File: config.mk
export PLATFORM = asap7
export DESIGN_NAME = alu_shift_issue_queue
export DESIGN_NICKNAME = d
export VERILOG_FILES = /design/src/rtl/alu_shift_issue_queue_pkg.sv /design/src/rtl/alu_shift_issue_queue_fifo.sv /design/src/rtl/alu_shift_issue_queue.sv
export SDC_FILE = /design/constraint.sdc
export NUM_CORES = 1
export LEC_CHECK = 0
export ABC_AREA = 0
export BUFFER_PORTS_ARGS = -buffer_cell BUFx4_ASAP7_75t_R
export CORE_MARGIN = 1
export CORE_UTILIZATION = 44
export CORNER = WC
export DETAILED_ROUTE_END_ITERATION = 12
export SLEW_MARGIN = 20
export SYNTH_ARGS = -nofsm -noshare
export SYNTH_HDL_FRONTEND = slang
export SYNTH_HIERARCHICAL = 1
export SYNTH_MINIMUM_KEEP_SIZE = 0
export SYNTH_SLANG_ARGS = --single-unit
File: constraint.sdc
# times in ps, capacitances in fF
create_clock -name clk -period 540 [get_ports clk]
set_clock_uncertainty 15 [all_clocks]
set_input_delay 27 -clock clk [delete_from_list [all_inputs] [get_ports clk]]
set_output_delay 27 -clock clk [all_outputs]
set_load 1 [all_outputs]
File: src/rtl/alu_shift_issue_queue_pkg.sv
// +--------------------------------------------------------------------+
// | alu_pkg: shared opcode constants and request type for shift issue  |
// | Rev 1.0                                                            |
// +--------------------------------------------------------------------+
`default_nettype none

package alu_pkg;

  localparam int unsigned ALU_WIDTH = 16;

  localparam logic [3:0] OP_NOP = 4'd0;
  localparam logic [3:0] OP_SLL = 4'd5;
  localparam logic [3:0] OP_SAR = 4'd6;
  localparam logic [3:0] OP_ROL = 4'd7;
  localparam logic [3:0] OP_ROR = 4'd8;

  typedef struct packed {
    logic [ALU_WIDTH-1:0] a;
    logic [ALU_WIDTH-1:0] b;
    logic [3:0]           opcode;
    logic                 illegal;
  } alu_shift_req_t;

  function automatic logic is_shift_op(input logic [3:0] opcode);
    return (opcode == OP_SLL) || (opcode == OP_SAR) ||
           (opcode == OP_ROL) || (opcode == OP_ROR);
  endfunction

endpackage

`default_nettype wire

File: src/rtl/alu_shift_issue_queue_fifo.sv
// +--------------------------------------------------------------------+
// | alu_sync_fifo: generic synchronous FIFO with fall-through head     |
// | Rev 1.0                                                            |
// +--------------------------------------------------------------------+
`default_nettype none

module alu_sync_fifo #(
  parameter type T     = logic,
  parameter int  DEPTH = 4
) (
  input  logic                     clk,
  input  logic                     rst_n,
  input  logic                     flush_i,
  input  logic                     push_i,
  input  T                         wdata_i,
  input  logic                     pop_i,
  output T                         rdata_o,
  output logic [$clog2(DEPTH):0]   count_o,
  output logic                     full_o,
  output logic                     empty_o
);

  localparam int PTR_W = $clog2(DEPTH);
  localparam logic [PTR_W:0] C_DEPTH = (PTR_W+1)'(DEPTH);

  T                 mem_q [DEPTH];
  logic [PTR_W-1:0] wr_ptr_q, rd_ptr_q;
  logic [PTR_W:0]   count_q, count_d;
  logic             push_ok, pop_ok;

  assign full_o  = (count_q == C_DEPTH);
  assign empty_o = (count_q == '0);
  assign push_ok = push_i && !full_o;
  assign pop_ok  = pop_i && !empty_o;

  always_comb begin
    count_d = count_q;
    if (push_ok && !pop_ok) count_d = count_q + 1'b1;
    if (!push_ok && pop_ok) count_d = count_q - 1'b1;
  end

  // Pointers wrap naturally because DEPTH is a power of two.
  always_ff @(posedge clk) begin
    if (!rst_n || flush_i) begin
      wr_ptr_q <= '0;
      rd_ptr_q <= '0;
      count_q  <= '0;
    end else begin
      if (push_ok) wr_ptr_q <= wr_ptr_q + 1'b1;
      if (pop_ok)  rd_ptr_q <= rd_ptr_q + 1'b1;
      count_q <= count_d;
    end
  end

  always_ff @(posedge clk) begin
    if (rst_n && !flush_i && push_ok) mem_q[wr_ptr_q] <= wdata_i;
  end

  assign rdata_o = mem_q[rd_ptr_q];
  assign count_o = count_q;

endmodule

`default_nettype wire

File: src/rtl/alu_shift_issue_queue.sv
// +--------------------------------------------------------------------+
// | alu_shift_issue_queue: sanitising issue buffer for the shift ALU   |
// | Rev 1.0                                                            |
// +--------------------------------------------------------------------+
`default_nettype none

module alu_shift_issue_queue
  import alu_pkg::*;
#(
  parameter int WIDTH   = 16,
  parameter int DEPTH   = 4,
  parameter int SHAMT_W = 4
) (
  input  logic                    clk,
  input  logic                    rst_n,
  input  logic                    flush,
  input  logic                    in_valid,
  output logic                    in_ready,
  input  logic [WIDTH-1:0]        in_a,
  input  logic [WIDTH-1:0]        in_b,
  input  logic [3:0]              in_opcode,
  output logic                    out_valid,
  input  logic                    out_ready,
  output logic [WIDTH-1:0]        out_a,
  output logic [WIDTH-1:0]        out_b,
  output logic [3:0]              out_opcode,
  output logic                    out_illegal,
  output logic [$clog2(DEPTH):0]  count,
  output logic [7:0]              illegal_cnt
);

  alu_shift_req_t in_req, head;
  logic           legal, push, pop, full, empty;
  logic [7:0]     illegal_cnt_q;
  logic           unused_b_hi;

  assign legal          = is_shift_op(in_opcode);
  assign in_req.a       = in_a;
  assign in_req.b       = {{(WIDTH-SHAMT_W){1'b0}}, in_b[SHAMT_W-1:0]};
  assign in_req.opcode  = legal ? in_opcode : OP_NOP;
  assign in_req.illegal = !legal;
  assign unused_b_hi    = ^in_b[WIDTH-1:SHAMT_W];

  assign in_ready  = !full;
  assign out_valid = !empty;
  assign push      = in_valid && in_ready;
  assign pop       = out_valid && out_ready;

  alu_sync_fifo #(
    .T     (alu_shift_req_t),
    .DEPTH (DEPTH)
  ) u_fifo (
    .clk     (clk),
    .rst_n   (rst_n),
    .flush_i (flush),
    .push_i  (push),
    .wdata_i (in_req),
    .pop_i   (pop),
    .rdata_o (head),
    .count_o (count),
    .full_o  (full),
    .empty_o (empty)
  );

  // Data outputs are held at zero while the queue is empty.
  assign out_a       = out_valid ? head.a       : '0;
  assign out_b       = out_valid ? head.b       : '0;
  assign out_opcode  = out_valid ? head.opcode  : OP_NOP;
  assign out_illegal = out_valid ? head.illegal : 1'b0;

  always_ff @(posedge clk) begin
    if (!rst_n) begin
      illegal_cnt_q <= '0;
    end else if (!flush && push && !legal && illegal_cnt_q != 8'hFF) begin
      illegal_cnt_q <= illegal_cnt_q + 8'd1;
    end
  end

  assign illegal_cnt = illegal_cnt_q;

endmodule

`default_nettype wire

; ---- Word-level counts from Yosys, hierarchy flattened
; Memories as Yosys holds them, arrays and structs flattened. A register that Yosys moved wholly into a read port is not among the register bits.
; Cells that the tools add are included.
[classes]
eq_ne = 6
reduce_logical = 24
addsub = 5
mux = 11
[ops]
columns = operator, count
row1 = $mux 16, 2
row2 = $eq 4x3->1 const B, 3
row3 = $logic_and 1x1->1, 11
row4 = $add 8x1->8 const B, 1
row5 = $mux 4, 2
row6 = $ne 8x8->1 const B, 1
row7 = $logic_not 1->1, 7
row8 = $mux 3, 2
row9 = $add 2x1->2 const B, 2
row10 = $eq 4x4->1 const B, 1
row11 = $logic_or 1x1->1, 4
row12 = $mux 2, 2
row13 = $add 3x1->3 const B, 1
row14 = $eq 3x3->1 const B, 1
row15 = $logic_not 3->1, 1
row16 = $mux 1, 3
row17 = $sub 3x1->3 const B, 1
row18 = $reduce_bool 2->1, 1
[word_totals]
elab_cells = 51
memories = 1
ramBits = 100
out_inout_bits = 50
ff_bits = 15
inputBits = 41
[memory_table]
columns = name, depth, word_bits, rd, rd_clocked_by_memory_dff, wr, line_no
row1 = u_fifo.mem_q, 4, 25, 1, 1, 1, alu_shift_issue_queue_fifo.sv:26  ; T mem_q [DEPTH];

; ---- Longest topological paths before layout
; Gate-level depths: netlist of the first run.
[depth]
ltp_word = 8
depth_mapped = 11

; ---- Hierarchy
; The synthesis of the first run kept the hierarchy.
[by_module_without_submodules]
columns = mod, area_each_um2, instances, cells_each
row1 = alu_sync_fifo, 109.962, 1, 907
row2 = alu_shift_issue_queue, 10.993, 1, 107

; ---- Worst setup path after synthesis of the first run
; OpenSTA, ideal clock, no wires.
[synth_timing]
path_type = reg2reg
from = register u_fifo.count_q[2], in the netlist u_fifo/count_o[2]
to = register u_fifo.count_q[1], in the netlist u_fifo/count_o[1]
slack_ps = 46.2
path_stages_with_launch = 12
path_buffers = 4
t_arrival_ps = 470.4
t_required_ps = 516.5
setup_time_ps = 8.5
cell_sequence = DFFHQNx1 -> BUFx2 -> AND3x1 -> BUFx2 -> INVx1 -> BUFx2 -> AND2x2 -> AND2x2 -> AO221x1 -> OA21x2 -> OA211x2 -> BUFx2
[synth_between]
elab_chain_cells = 7
word_cells_on_any_way = 14
cone_classes = eq/ne: 1 / mux: 1 / reduce/logical: 12
[synth_lines]
columns = element, line_no
row1 = from (decl), alu_shift_issue_queue_fifo.sv:28  ; logic [PTR_W:0] count_q, count_d;
row2 = from (signal assigned), alu_shift_issue_queue_fifo.sv:51  ; count_q <= count_d;
row3 = $logic_not 3->1 (*), alu_shift_issue_queue_fifo.sv:32  ; assign empty_o = (count_q == '0);
row4 = via empty, alu_shift_issue_queue.sv:33  ; logic legal, push, pop, full, empty;
row5 = $logic_not 1->1 (*), alu_shift_issue_queue.sv:45  ; assign out_valid = !empty;
row6 = $logic_and 1x1->1 (*), alu_shift_issue_queue.sv:47  ; assign pop = out_valid && out_ready;
row7 = via pop, alu_shift_issue_queue.sv:33
row8 = $logic_and 1x1->1 (*), alu_shift_issue_queue_fifo.sv:34  ; assign pop_ok = pop_i && !empty_o;
row9 = $logic_not 1->1, alu_shift_issue_queue_fifo.sv:38  ; if (push_ok && !pop_ok) count_d = count_q + 1'b1;
row10 = $logic_and 1x1->1, alu_shift_issue_queue_fifo.sv:38
row11 = $reduce_bool 2->1 (no source line), --
; The timed path passes the listed nets; every way through them passes the cells marked *.
; A chain may end at the register's enable or synchronous reset.

==> run_results.csv, run 1 <==
group,metric,value,unit
placement,place_inst,1212,
status,violations,"setup timing",
power_and_ir_drop,ir_drop,0.00236,V
worst_hold_path,hold_class,"in2reg",
drt,antenna_left,0,
drt,via_per_inst,6.56,
synthesis,ys_types,31,
timing,setup_viol,2,
finish,area_delta_synth_final,18.5,%
placement,place_congestion,0.522,
grt,overflow,0,
floorplanning,die_height,18.6,um
floorplanning,die-area,345,um^2
timing,relSlewSlack,55.8,%
finish,layout.cells.non_filler,1314,
clocking,cts_sinks,165,
timing,min_period,542,ps
floorplanning,initial_utilization,44.4,%
critical_path,path_max_fanout,24,
synthesis,yosys_warnings,33,
finish,nets,1220,
critical_path,crit_type,"reg2out",
synthesis,postSynthAreaPerCell,0.119,um^2
timing,hold_viol,0,
finish,final_cell_mix,"INVx1 (168), DFFHQNx1 (163), AND3x1 (157), AO21x1 (121), AO21x2 (102)",
clocking,clk_pin_slew,25,ps
critical_path,endpoint_kind,"output port",
floorplanning,coreArea,272,um^2
timing,timing_max_transition_violations_final,0,
drt,drtIter0Drc,156,
critical_path,startpoint_type,"register",
synthesis,syn_area,121,um^2
synthesis,ys.flop_type,"DFFHQNx1",
timing,timing.fmax,1850,MHz
critical_path,worst_ep_required_time,498,ps
drt,wl,2520,um
placement,dp_hpwl,1510,um
job,maxCapViolations,0,
timing,rsz0062_at_grt,"true",
grt,grt_pass1_vias,7932,
drt,wl_per_cell,1.92,um
timing,worst_pin_slew,141,ps
synthesis,synth_seq_area_share,39.8,%
finish,final_common_cell,"INVx1",
finish,num_antenna_cells,0,
synthesis,synth_seq_cells,165,
timing,finalCritPeriodShare,100,%
floorplanning,io_pins,91,
power_and_ir_drop,p_per_area,5320,mW/mm^2
timing,fin_setup_tns,-1.67,ps
power_and_ir_drop,p_leak,2100,nW
grt,grt_pass1_wl,4010,um
synthesis,syn-instance-count,1014,
finish,drive_above_1_share,36.2,%
floorplanning,die_x,18.6,um
drt,drc,0,
clocking,clock_latency,124,ps
drt,vias,8616,
placement,numPortBuffers,78,
clocking,cts_made_buffers,17,
grt,grt_max_degree,47,
status,status,"complete, but fails checks",
critical_path,cp_data_arrival_time,500,ps
clocking,clockRootBuffer,"BUFx4",
critical_path,reg2regPathDepth,10,
clocking,cts_tree,"done",
worst_hold_path,holdPathStages,5,
clocking,clockBufferDepth,2,
drt,dr.pass1.iters,4,
clocking,htree_levels,4,
synthesis,ys_async_sr_fraction,0,%
grt,grtUsageTotal,9.09,%
floorplanning,rows,61,
timing,finalWorstSetupSlack,-1.66,ps
## cells in the mapped netlist (all sizes together) (2+ instances only)
master,number,share of area (%)
AND2,44,3.2
AND3,158,11
AO21,223,17
AOI21,3,0.29
BUF,82,7.7
DFFHQN,165,40
INV,171,6.2
NAND2,45,3.5
NOR2,44,3.2
OA21,5,0.42
OA211,42,4.1
OAI21,7,0.68
OR3,11,0.81
OR4,5,0.43
XNOR2,2,0.27
## report_power, final
part           total, mW  leakage [nW]  switching [mW]  internal (mW)
clock              0.290           127           0.116          0.173
sequential         0.351           448          0.0157          0.335
combinational      0.121          1530          0.0494         0.0705
## flip-flops by register name, summed over array words and instances, names as in the netlist, named ones only
signal	cells
u_fifo/mem_q	148
illegal_cnt	8
u_fifo/count_o	3
u_fifo/rd_ptr_q	2
u_fifo/wr_ptr_q	2
## layer usage
layer | vias up | wire length [um] | global-route usage [%]
M4 | 40 | 162 | 2.25
M2 | 4665 | 1170 | 23.0
M1 | 3592 | - | -
M7 | - | 0 | 0
M5 | 0 | 38 | 1.80
M6 | 0 | 0 | 0
M3 | 319 | 1150 | 17.4
## logic make-up after synthesis
kind of cell	count (synthesis)	synth area share, %
AND/OR/NAND/NOR	310	22.8
AO/OA/AOI/OAI	282	23.0
buffers and inverters	253	13.9
flip-flops	165	39.8
XOR/XNOR	3	0.398
other	1	0.0362
## timing repair
action | 4_1_cts | 5_1_grt
hold endpoints to repair | 104 | 0
endpoints found under the setup margin | 38 | 37
pin swaps | 1 | 2
gates resized for setup | 40 | 30
hold buffers | 55 | 0
gates cloned | 6 | 0
setup buffers | 2 | 3
## metrics by stage
stage                     cell area (um^2)  hold slack [ps]  power [mW]  util (%)  setup slack, ps
after floorplan                        123             14.9       0.457         -             46.2
after global placement                 128             65.2       0.473      47.2             52.8
after detailed placement               128             65.9       0.473      47.2             50.1
after CTS                              141             3.06       0.763      52.0            -3.51
after global routing                   143             1.93       0.782      52.7            -13.5
final                                  143             6.49       0.762      52.7            -1.66
## area by class of cell
class	instances	area, um^2
Fill cell	1485	129
Multi-Input combinational cell	595	56.4
Sequential cell	165	48.2
Timing Repair Buffer	181	19.0
Inverter	171	7.55
Clock buffer	24	5.38
Tap cell	122	3.56
Tie cell	48	2.10
Clock inverter	8	1.21
## critical path, cell delays in order (launching register included)
cell      delay, ps
DFFHQNx3        127
BUFx5            71
OA211x2          60
AO21x1           39
AND2x2           32
BUFx4            39
## worst paths after layout
path / start / slack (ps) / endpoint
worst min-delay path: in_b[3] / 6 / u_fifo/mem_q[1][8]
worst max register to register: u_fifo/count_o[0] / 23 / u_fifo/mem_q[0][6]
worst max-delay path: register / -2 / out_opcode[2]
worst min register to register: illegal_cnt[7] / 76 / illegal_cnt[7]
Note: power is estimated with default switching activity, not from simulation.
==> inputs of run 2 (changes only) <==
- BUFFER_PORTS_ARGS: -buffer_cell BUFx4_ASAP7_75t_R -> -buffer_cell BUFx2_ASAP7_75t_R
- CORE_MARGIN: 1 -> not set
- CORE_UTILIZATION: 44 -> 50
- PLACE_DENSITY: not set -> 0.71
==> run 2 against run 1 <==
  * The flow now finishes without violations
  * Clock power down 13%
  * Critical path type unchanged
  * Critical path depth rose by 1
  * Critical endpoint is now out_a[2]
  * Wire length is 1.0% lower
  * Register-to-register slack got worse by 7 ps
  * Die area down 11%
==> run_results.csv, run 2 (synthesis results as in run 1) <==
group,metric,value,unit
critical_path,path_max_fanout,34,
critical_path,crit_top_cell,"BUFx12f",
critical_path,startpoint_type,"register",
power_and_ir_drop,p_int,0.522,mW
timing,relSlewSlack,45.5,%
grt,grt_pass1_wl,3900,um
clocking,clockBufferDepth,2,
drt,drc,0,
clocking,htree_levels,4,
placement,place_congestion,0.540,
timing,hold_viol,0,
drt,wl_per_cell,1.87,um
power_and_ir_drop,p_per_area,5080,mW/mm^2
floorplanning,rows,57,
critical_path,endpoint_kind,"output port",
worst_hold_path,holdPathStages,5,
floorplanning,coreArea,239,um^2
floorplanning,die_height,17.6,um
power_and_ir_drop,power_frac_clock,35.0,%
timing,finalWorstSetupSlack,1.53,ps
placement,numPortBuffers,78,
job,maxCapViolations,0,
critical_path,critPathMaxStageDelay,124,ps
power_and_ir_drop,ir_drop,0.00217,V
clocking,clockRootBuffer,"BUFx4",
placement,pre_cts_slack,20.0,ps
critical_path,worstReg2RegStart,"u_fifo/count_o[1]",
critical_path,path_cells,"BUFx12f > BUFx12f > OA211x2 > AO21x1 > AND2x2 > BUFx3",
critical_path,worst_ep_required_time,498,ps
clocking,cts_tree,"done",
floorplanning,initial_utilization,50.7,%
finish,num_antenna_cells,0,
finish,regArea,48.2,um^2
critical_path,crit_type,"reg2out",
timing,fin_setup_tns,0,ps
clocking,clock_latency,127,ps
clocking,clk_pin_slew,28,ps
floorplanning,die-area,308,um^2
worst_hold_path,hp-start,"in_valid",
worst_hold_path,hold_class,"in2reg",
finish,drive_above_1_share,37.0,%
critical_path,reg2regPathDepth,9,
grt,grt_max_degree,67,
finish,top_register,"u_fifo/mem_q",
timing,min_period,538,ps
timing,worst_pin_slew,174,ps
grt,overflow,0,
finish,final_common_cell,"BUFx2",
placement,dp_hpwl,1470,um
timing,rsz0062_at_grt,"true",
drt,wl,2490,um
status,status,"complete, no violations",
floorplanning,io_pins,91,
grt,grtUsageTotal,9.79,%
clocking,cts_sinks,165,
finish,final_cell_mix,"BUFx2 (173), INVx1 (168), DFFHQNx1 (163), AND3x1 (157), AO21x1 (121)",
timing,whs,6.52,ps
timing,timing.fmax,1860,MHz
finish,largest_register_ffs,148,
floorplanning,die_x,17.6,um
power_and_ir_drop,comb_power_share,16.3,%
power_and_ir_drop,p_leak,1970,nW
drt,dr.pass1.iters,4,
critical_path,reg2reg_slack,17,ps
power_and_ir_drop,seqPwrFrac,48.6,%
critical_path,cp_data_arrival_time,496,ps
power_and_ir_drop,swShare,27.3,%
drt,antenna_left,0,
critical_path,cpMaxStageDelayCell,"DFFHQNx3",
timing,timing_max_transition_violations_final,0,
finish,multi_input_area,56.0,um^2
finish,area_delta_synth_final,17.2,%
power_and_ir_drop,power_switching,0.196,mW
finish,num-fill-cells,1291,
grt,grt_pass1_vias,8140,
drt,via_per_inst,6.60,
worst_hold_path,hold_end,"u_fifo/count_o[2]",
timing,setup_viol,0,
finish,nets,1246,
timing,finalCritPeriodShare,99.7,%
drt,vias,8797,
critical_path,r2r_end,"u_fifo/mem_q[2][5]",
clocking,cts_made_buffers,17,
drt,drtIter0Drc,185,
-- run 2: cell types whose count changed in the layout (fill, tap and decap cells not counted), moves of 7 or more --
cell	previous run	this run
BUFx6f	14	6
BUFx4	60	1
NAND2x1	32	39
BUFx2	70	173
BUFx4f	18	2
NAND2x2	13	6
-- run 2: power groups by stage --
stage / sequential [mW] / clock [mW] / combinational [mW]
floorplan: 0.359 / 0 / 0.0980
CTS: 0.350 / 0.254 / 0.117
global placement: 0.360 / 0 / 0.108
global route: 0.352 / 0.263 / 0.125
finish: 0.350 / 0.252 / 0.118
detailed placement: 0.360 / 0 / 0.108
-- run 2: routing by layer --
metal | wire length [um] | vias up | share of wire (%) | GRT usage (%)
M7 | 0 | - | 0 | 0
M6 | 0 | 0 | 0 | 0
M5 | 37 | 0 | 1.5 | 1.79
M4 | 204 | 40 | 8.2 | 2.49
M3 | 1220 | 428 | 49 | 19.9
M2 | 1030 | 4685 | 41 | 23.5
M1 | - | 3644 | - | -
-- run 2: repair_timing --
item,CTS,global route
hold buffers,87,0
cloned,0,3
hold endpoints to repair,109,0
resized for setup,15,25
setup endpoints to repair,37,48
setup buffers,3,5
pin swaps,0,15
-- run 2: area by class of cell --
cell class | instances | area share (%)
multi-input cells | 595 | 39.5
repair buffers | 207 | 12.5
inverters | 171 | 5.33
flip-flops and latches | 165 | 34.0
tie cells | 48 | 1.48
clock buffers | 17 | 2.38
clock inverters | 15 | 2.55
well taps | 114 | 2.34
-- run 2: stage by stage --
step | instance area, um^2 | std cells | power, mW | util (%)
floorplan | 123 | 1061 | 0.457 | -
global placement | 126 | 1200 | 0.468 | 52.6
detailed placement | 126 | 1200 | 0.468 | 52.6
global route | 142 | 1332 | 0.740 | 59.4
CTS | 140 | 1322 | 0.721 | 58.6
finish | 142 | 1332 | 0.720 | 59.4
-- run 2: critical path: cells and delay by family, from the launching register on --
family          cells  cell delay [ps]
flops               1              124
buf+inv             3              105
compound gates      2               94
simple gates        1               30
-- run 2: how the worst max path moves through the flow --
| stage | from | depth (start not counted) | slack (ps) | to |
|---|---|---|---|---|
| global placement | u_fifo/count_o[1] | 8 | 24 | u_fifo/mem_q[2][22] |
| finish | register | 6 | 2 | out_a[2] |
| global route | register | 6 | -8 | out_a[0] |
| CTS | register | 6 | 4 | out_b[4] |
| detailed placement | u_fifo/count_o[1] | 8 | 20 | u_fifo/mem_q[2][25] |
| floorplan | u_fifo/count_o[2] | 11 | 46 | u_fifo/count_o[1] |
==> inputs of run 3 (changes only) <==
- SETUP_SLACK_MARGIN: not set -> 2.0
==> run 3 against run 2 <==
  * Clock power is essentially flat
  * Critical path depth did not move
  * Critical endpoint is now out_illegal
  * Wire length increased by 1.5%
  * Largest cell class unchanged
  * Global-route usage is essentially flat
  * Largest power group unchanged
  * Register-to-register slack worse by 2 ps
  * Sequential share of layout area about the same
  * Die area unchanged
  * Sequential cell count is the same
==> run_results.csv, run 3 (synthesis results as in run 1) <==
group,metric,value,unit
finish,top_register,"u_fifo/mem_q",
critical_path,worst_ep_required_time,498,ps
grt,overflow,0,
critical_path,critPathMaxStageDelay,124,ps
grt,grt_max_degree,67,
power_and_ir_drop,p_per_area,5080,mW/mm^2
timing,relSlewSlack,44.3,%
timing,timing_max_transition_violations_final,0,
floorplanning,coreArea,239,um^2
finish,num-fill-cells,1284,
worst_hold_path,hold_class,"in2reg",
drt,wl_per_cell,1.90,um
grt,grt_pass1_vias,8125,
placement,placed_cell_area,126,um^2
power_and_ir_drop,totalPowerFinal,0.721,mW
grt,grtUsageTotal,9.78,%
floorplanning,die_height,17.6,um
placement,dp_hpwl,1470,um
status,status,"complete, no violations",
worst_hold_path,holdPathStages,5,
power_and_ir_drop,p_leak,1970,nW
critical_path,reg2reg_slack,15,ps
timing,finalCritPeriodShare,97.9,%
floorplanning,io_pins,91,
clocking,clockBufferDepth,2,
worst_hold_path,hp-start,"in_valid",
critical_path,path_max_fanout,16,
finish,layout.cells.non_filler,1331,
critical_path,path_cells,"BUFx6f > BUFx12f > OA211x2 > AO21x1 > AND2x2 > BUFx2",
floorplanning,rows,57,
placement,numPortBuffers,78,
critical_path,reg2regPathDepth,9,
finish,drive_above_1_share,37.0,%
timing,timing.fmax,1890,MHz
job,maxCapViolations,0,
drt,dr.pass1.iters,4,
finish,largest_register_ffs,148,
drt,via_per_inst,6.63,
critical_path,cpMaxStageDelayCell,"DFFHQNx3",
timing,setup_viol,0,
floorplanning,initial_utilization,50.7,%
placement,place_inst,1200,
clocking,cts_made_buffers,17,
timing,hold_viol,0,
finish,area_delta_synth_final,17.2,%
drt,wl_m3,1240,um
timing,whs,7.10,ps
critical_path,cp_top_family,"flip-flops",
clocking,clk_pin_slew,28,ps
critical_path,crit_buf_inv,3,
drt,wl_m4,214,um
clocking,htree_levels,4,
finish,num_antenna_cells,0,
floorplanning,die-area,308,um^2
critical_path,worstReg2RegStart,"u_fifo/count_o[1]",
worst_hold_path,hold_end,"u_fifo/count_o[2]",
power_and_ir_drop,ir_drop,0.00218,V
drt,m2_length,1040,um
clocking,cts_sinks,165,
drt,antenna_left,0,
finish,stdcell_area,142,um^2
drt,vias,8819,
timing,worst_pin_slew,178,ps
critical_path,cp_data_arrival_time,487,ps
critical_path,crit_type,"reg2out",
grt,grt_pass1_wl,3900,um
finish,nets,1245,
timing,min_period,529,ps
placement,place_congestion,0.540,
timing,rsz0062_at_grt,"true",
drt,wl,2530,um
drt,drc,0,
finish,final_cell_mix,"BUFx2 (175), INVx1 (168), DFFHQNx1 (163), AND3x1 (157), AO21x1 (121)",
critical_path,r2r_end,"u_fifo/mem_q[2][5]",
finish,final_common_cell,"BUFx2",
clocking,cts_tree,"done",
timing,fin_setup_tns,0,ps
critical_path,endpoint_kind,"output port",
drt,drtIter0Drc,188,
clocking,clock_latency,127,ps
critical_path,startpoint_type,"register",
clocking,clockRootBuffer,"BUFx4",
floorplanning,die_x,17.6,um
## run 3: where the power goes
part           total (mW)  switching (mW)  leakage (nW)  internal [mW]
combinational       0.118          0.0497          1420         0.0667
sequential          0.350          0.0150           448          0.335
clock               0.253           0.132           103          0.120
total               0.721           0.197          1970          0.522
## run 3: what timing repair did
item / 4_1_cts / 5_1_grt
resized for setup: 15 / 26
endpoints found under the hold margin: 109 / 0
gates cloned: 0 / 5
pin swaps: 0 / 11
setup buffers: 3 / 4
endpoints found under the setup margin: 37 / 62
hold buffers: 85 / 0
## run 3: worst reg2reg max path, delay by kind of cell (launching register included)
family | cells | stage delay [ps]
and+or+nand+nor | 4 | 181
AOI/OAI and AO/OA | 2 | 96
DFF | 1 | 94
buffers and inverters | 3 | 119
## run 3: how the worst max path moves through the flow
stage,depth (start not counted),slack [ps],startpoint,to
3_3_place_gp,8,24,u_fifo/count_o[1],u_fifo/mem_q[2][22]
4_1_cts,6,4,register,out_b[4]
6_report,6,11,register,out_illegal
3_5_place_dp,8,20,u_fifo/count_o[1],u_fifo/mem_q[2][25]
2_1_floorplan,11,46,u_fifo/count_o[2],u_fifo/count_o[1]
5_1_grt,7,-3,register,out_a[14]
## run 3: layer usage
metal	track usage [%]	part of all wire, %	vias to the layer above
M7	0	0	-
M6	0	0	0
M5	1.79	1.4	0
M4	2.49	8.5	41
M3	19.8	49	451
M2	23.4	41	4685
M1	-	-	3642
## run 3: area by class of cell
class | instances | area, um^2 | area share (%)
Sequential cell | 165 | 48.2 | 34.0
Clock buffer | 17 | 3.37 | 2.37
Tap cell | 114 | 3.32 | 2.34
Inverter | 171 | 7.55 | 5.33
Clock inverter | 15 | 3.62 | 2.55
Multi-Input combinational cell | 595 | 56.0 | 39.5
Tie cell | 48 | 2.10 | 1.48
Timing Repair Buffer | 206 | 17.7 | 12.5
## run 3: stage by stage
stage / setup WS [ps] / util [%]
CTS: 3.85 / 58.5
detailed placement: 20.0 / 52.6
finish: 11.3 / 59.5
global placement: 23.9 / 52.6
floorplan: 46.2 / -
global route: -3.24 / 59.5
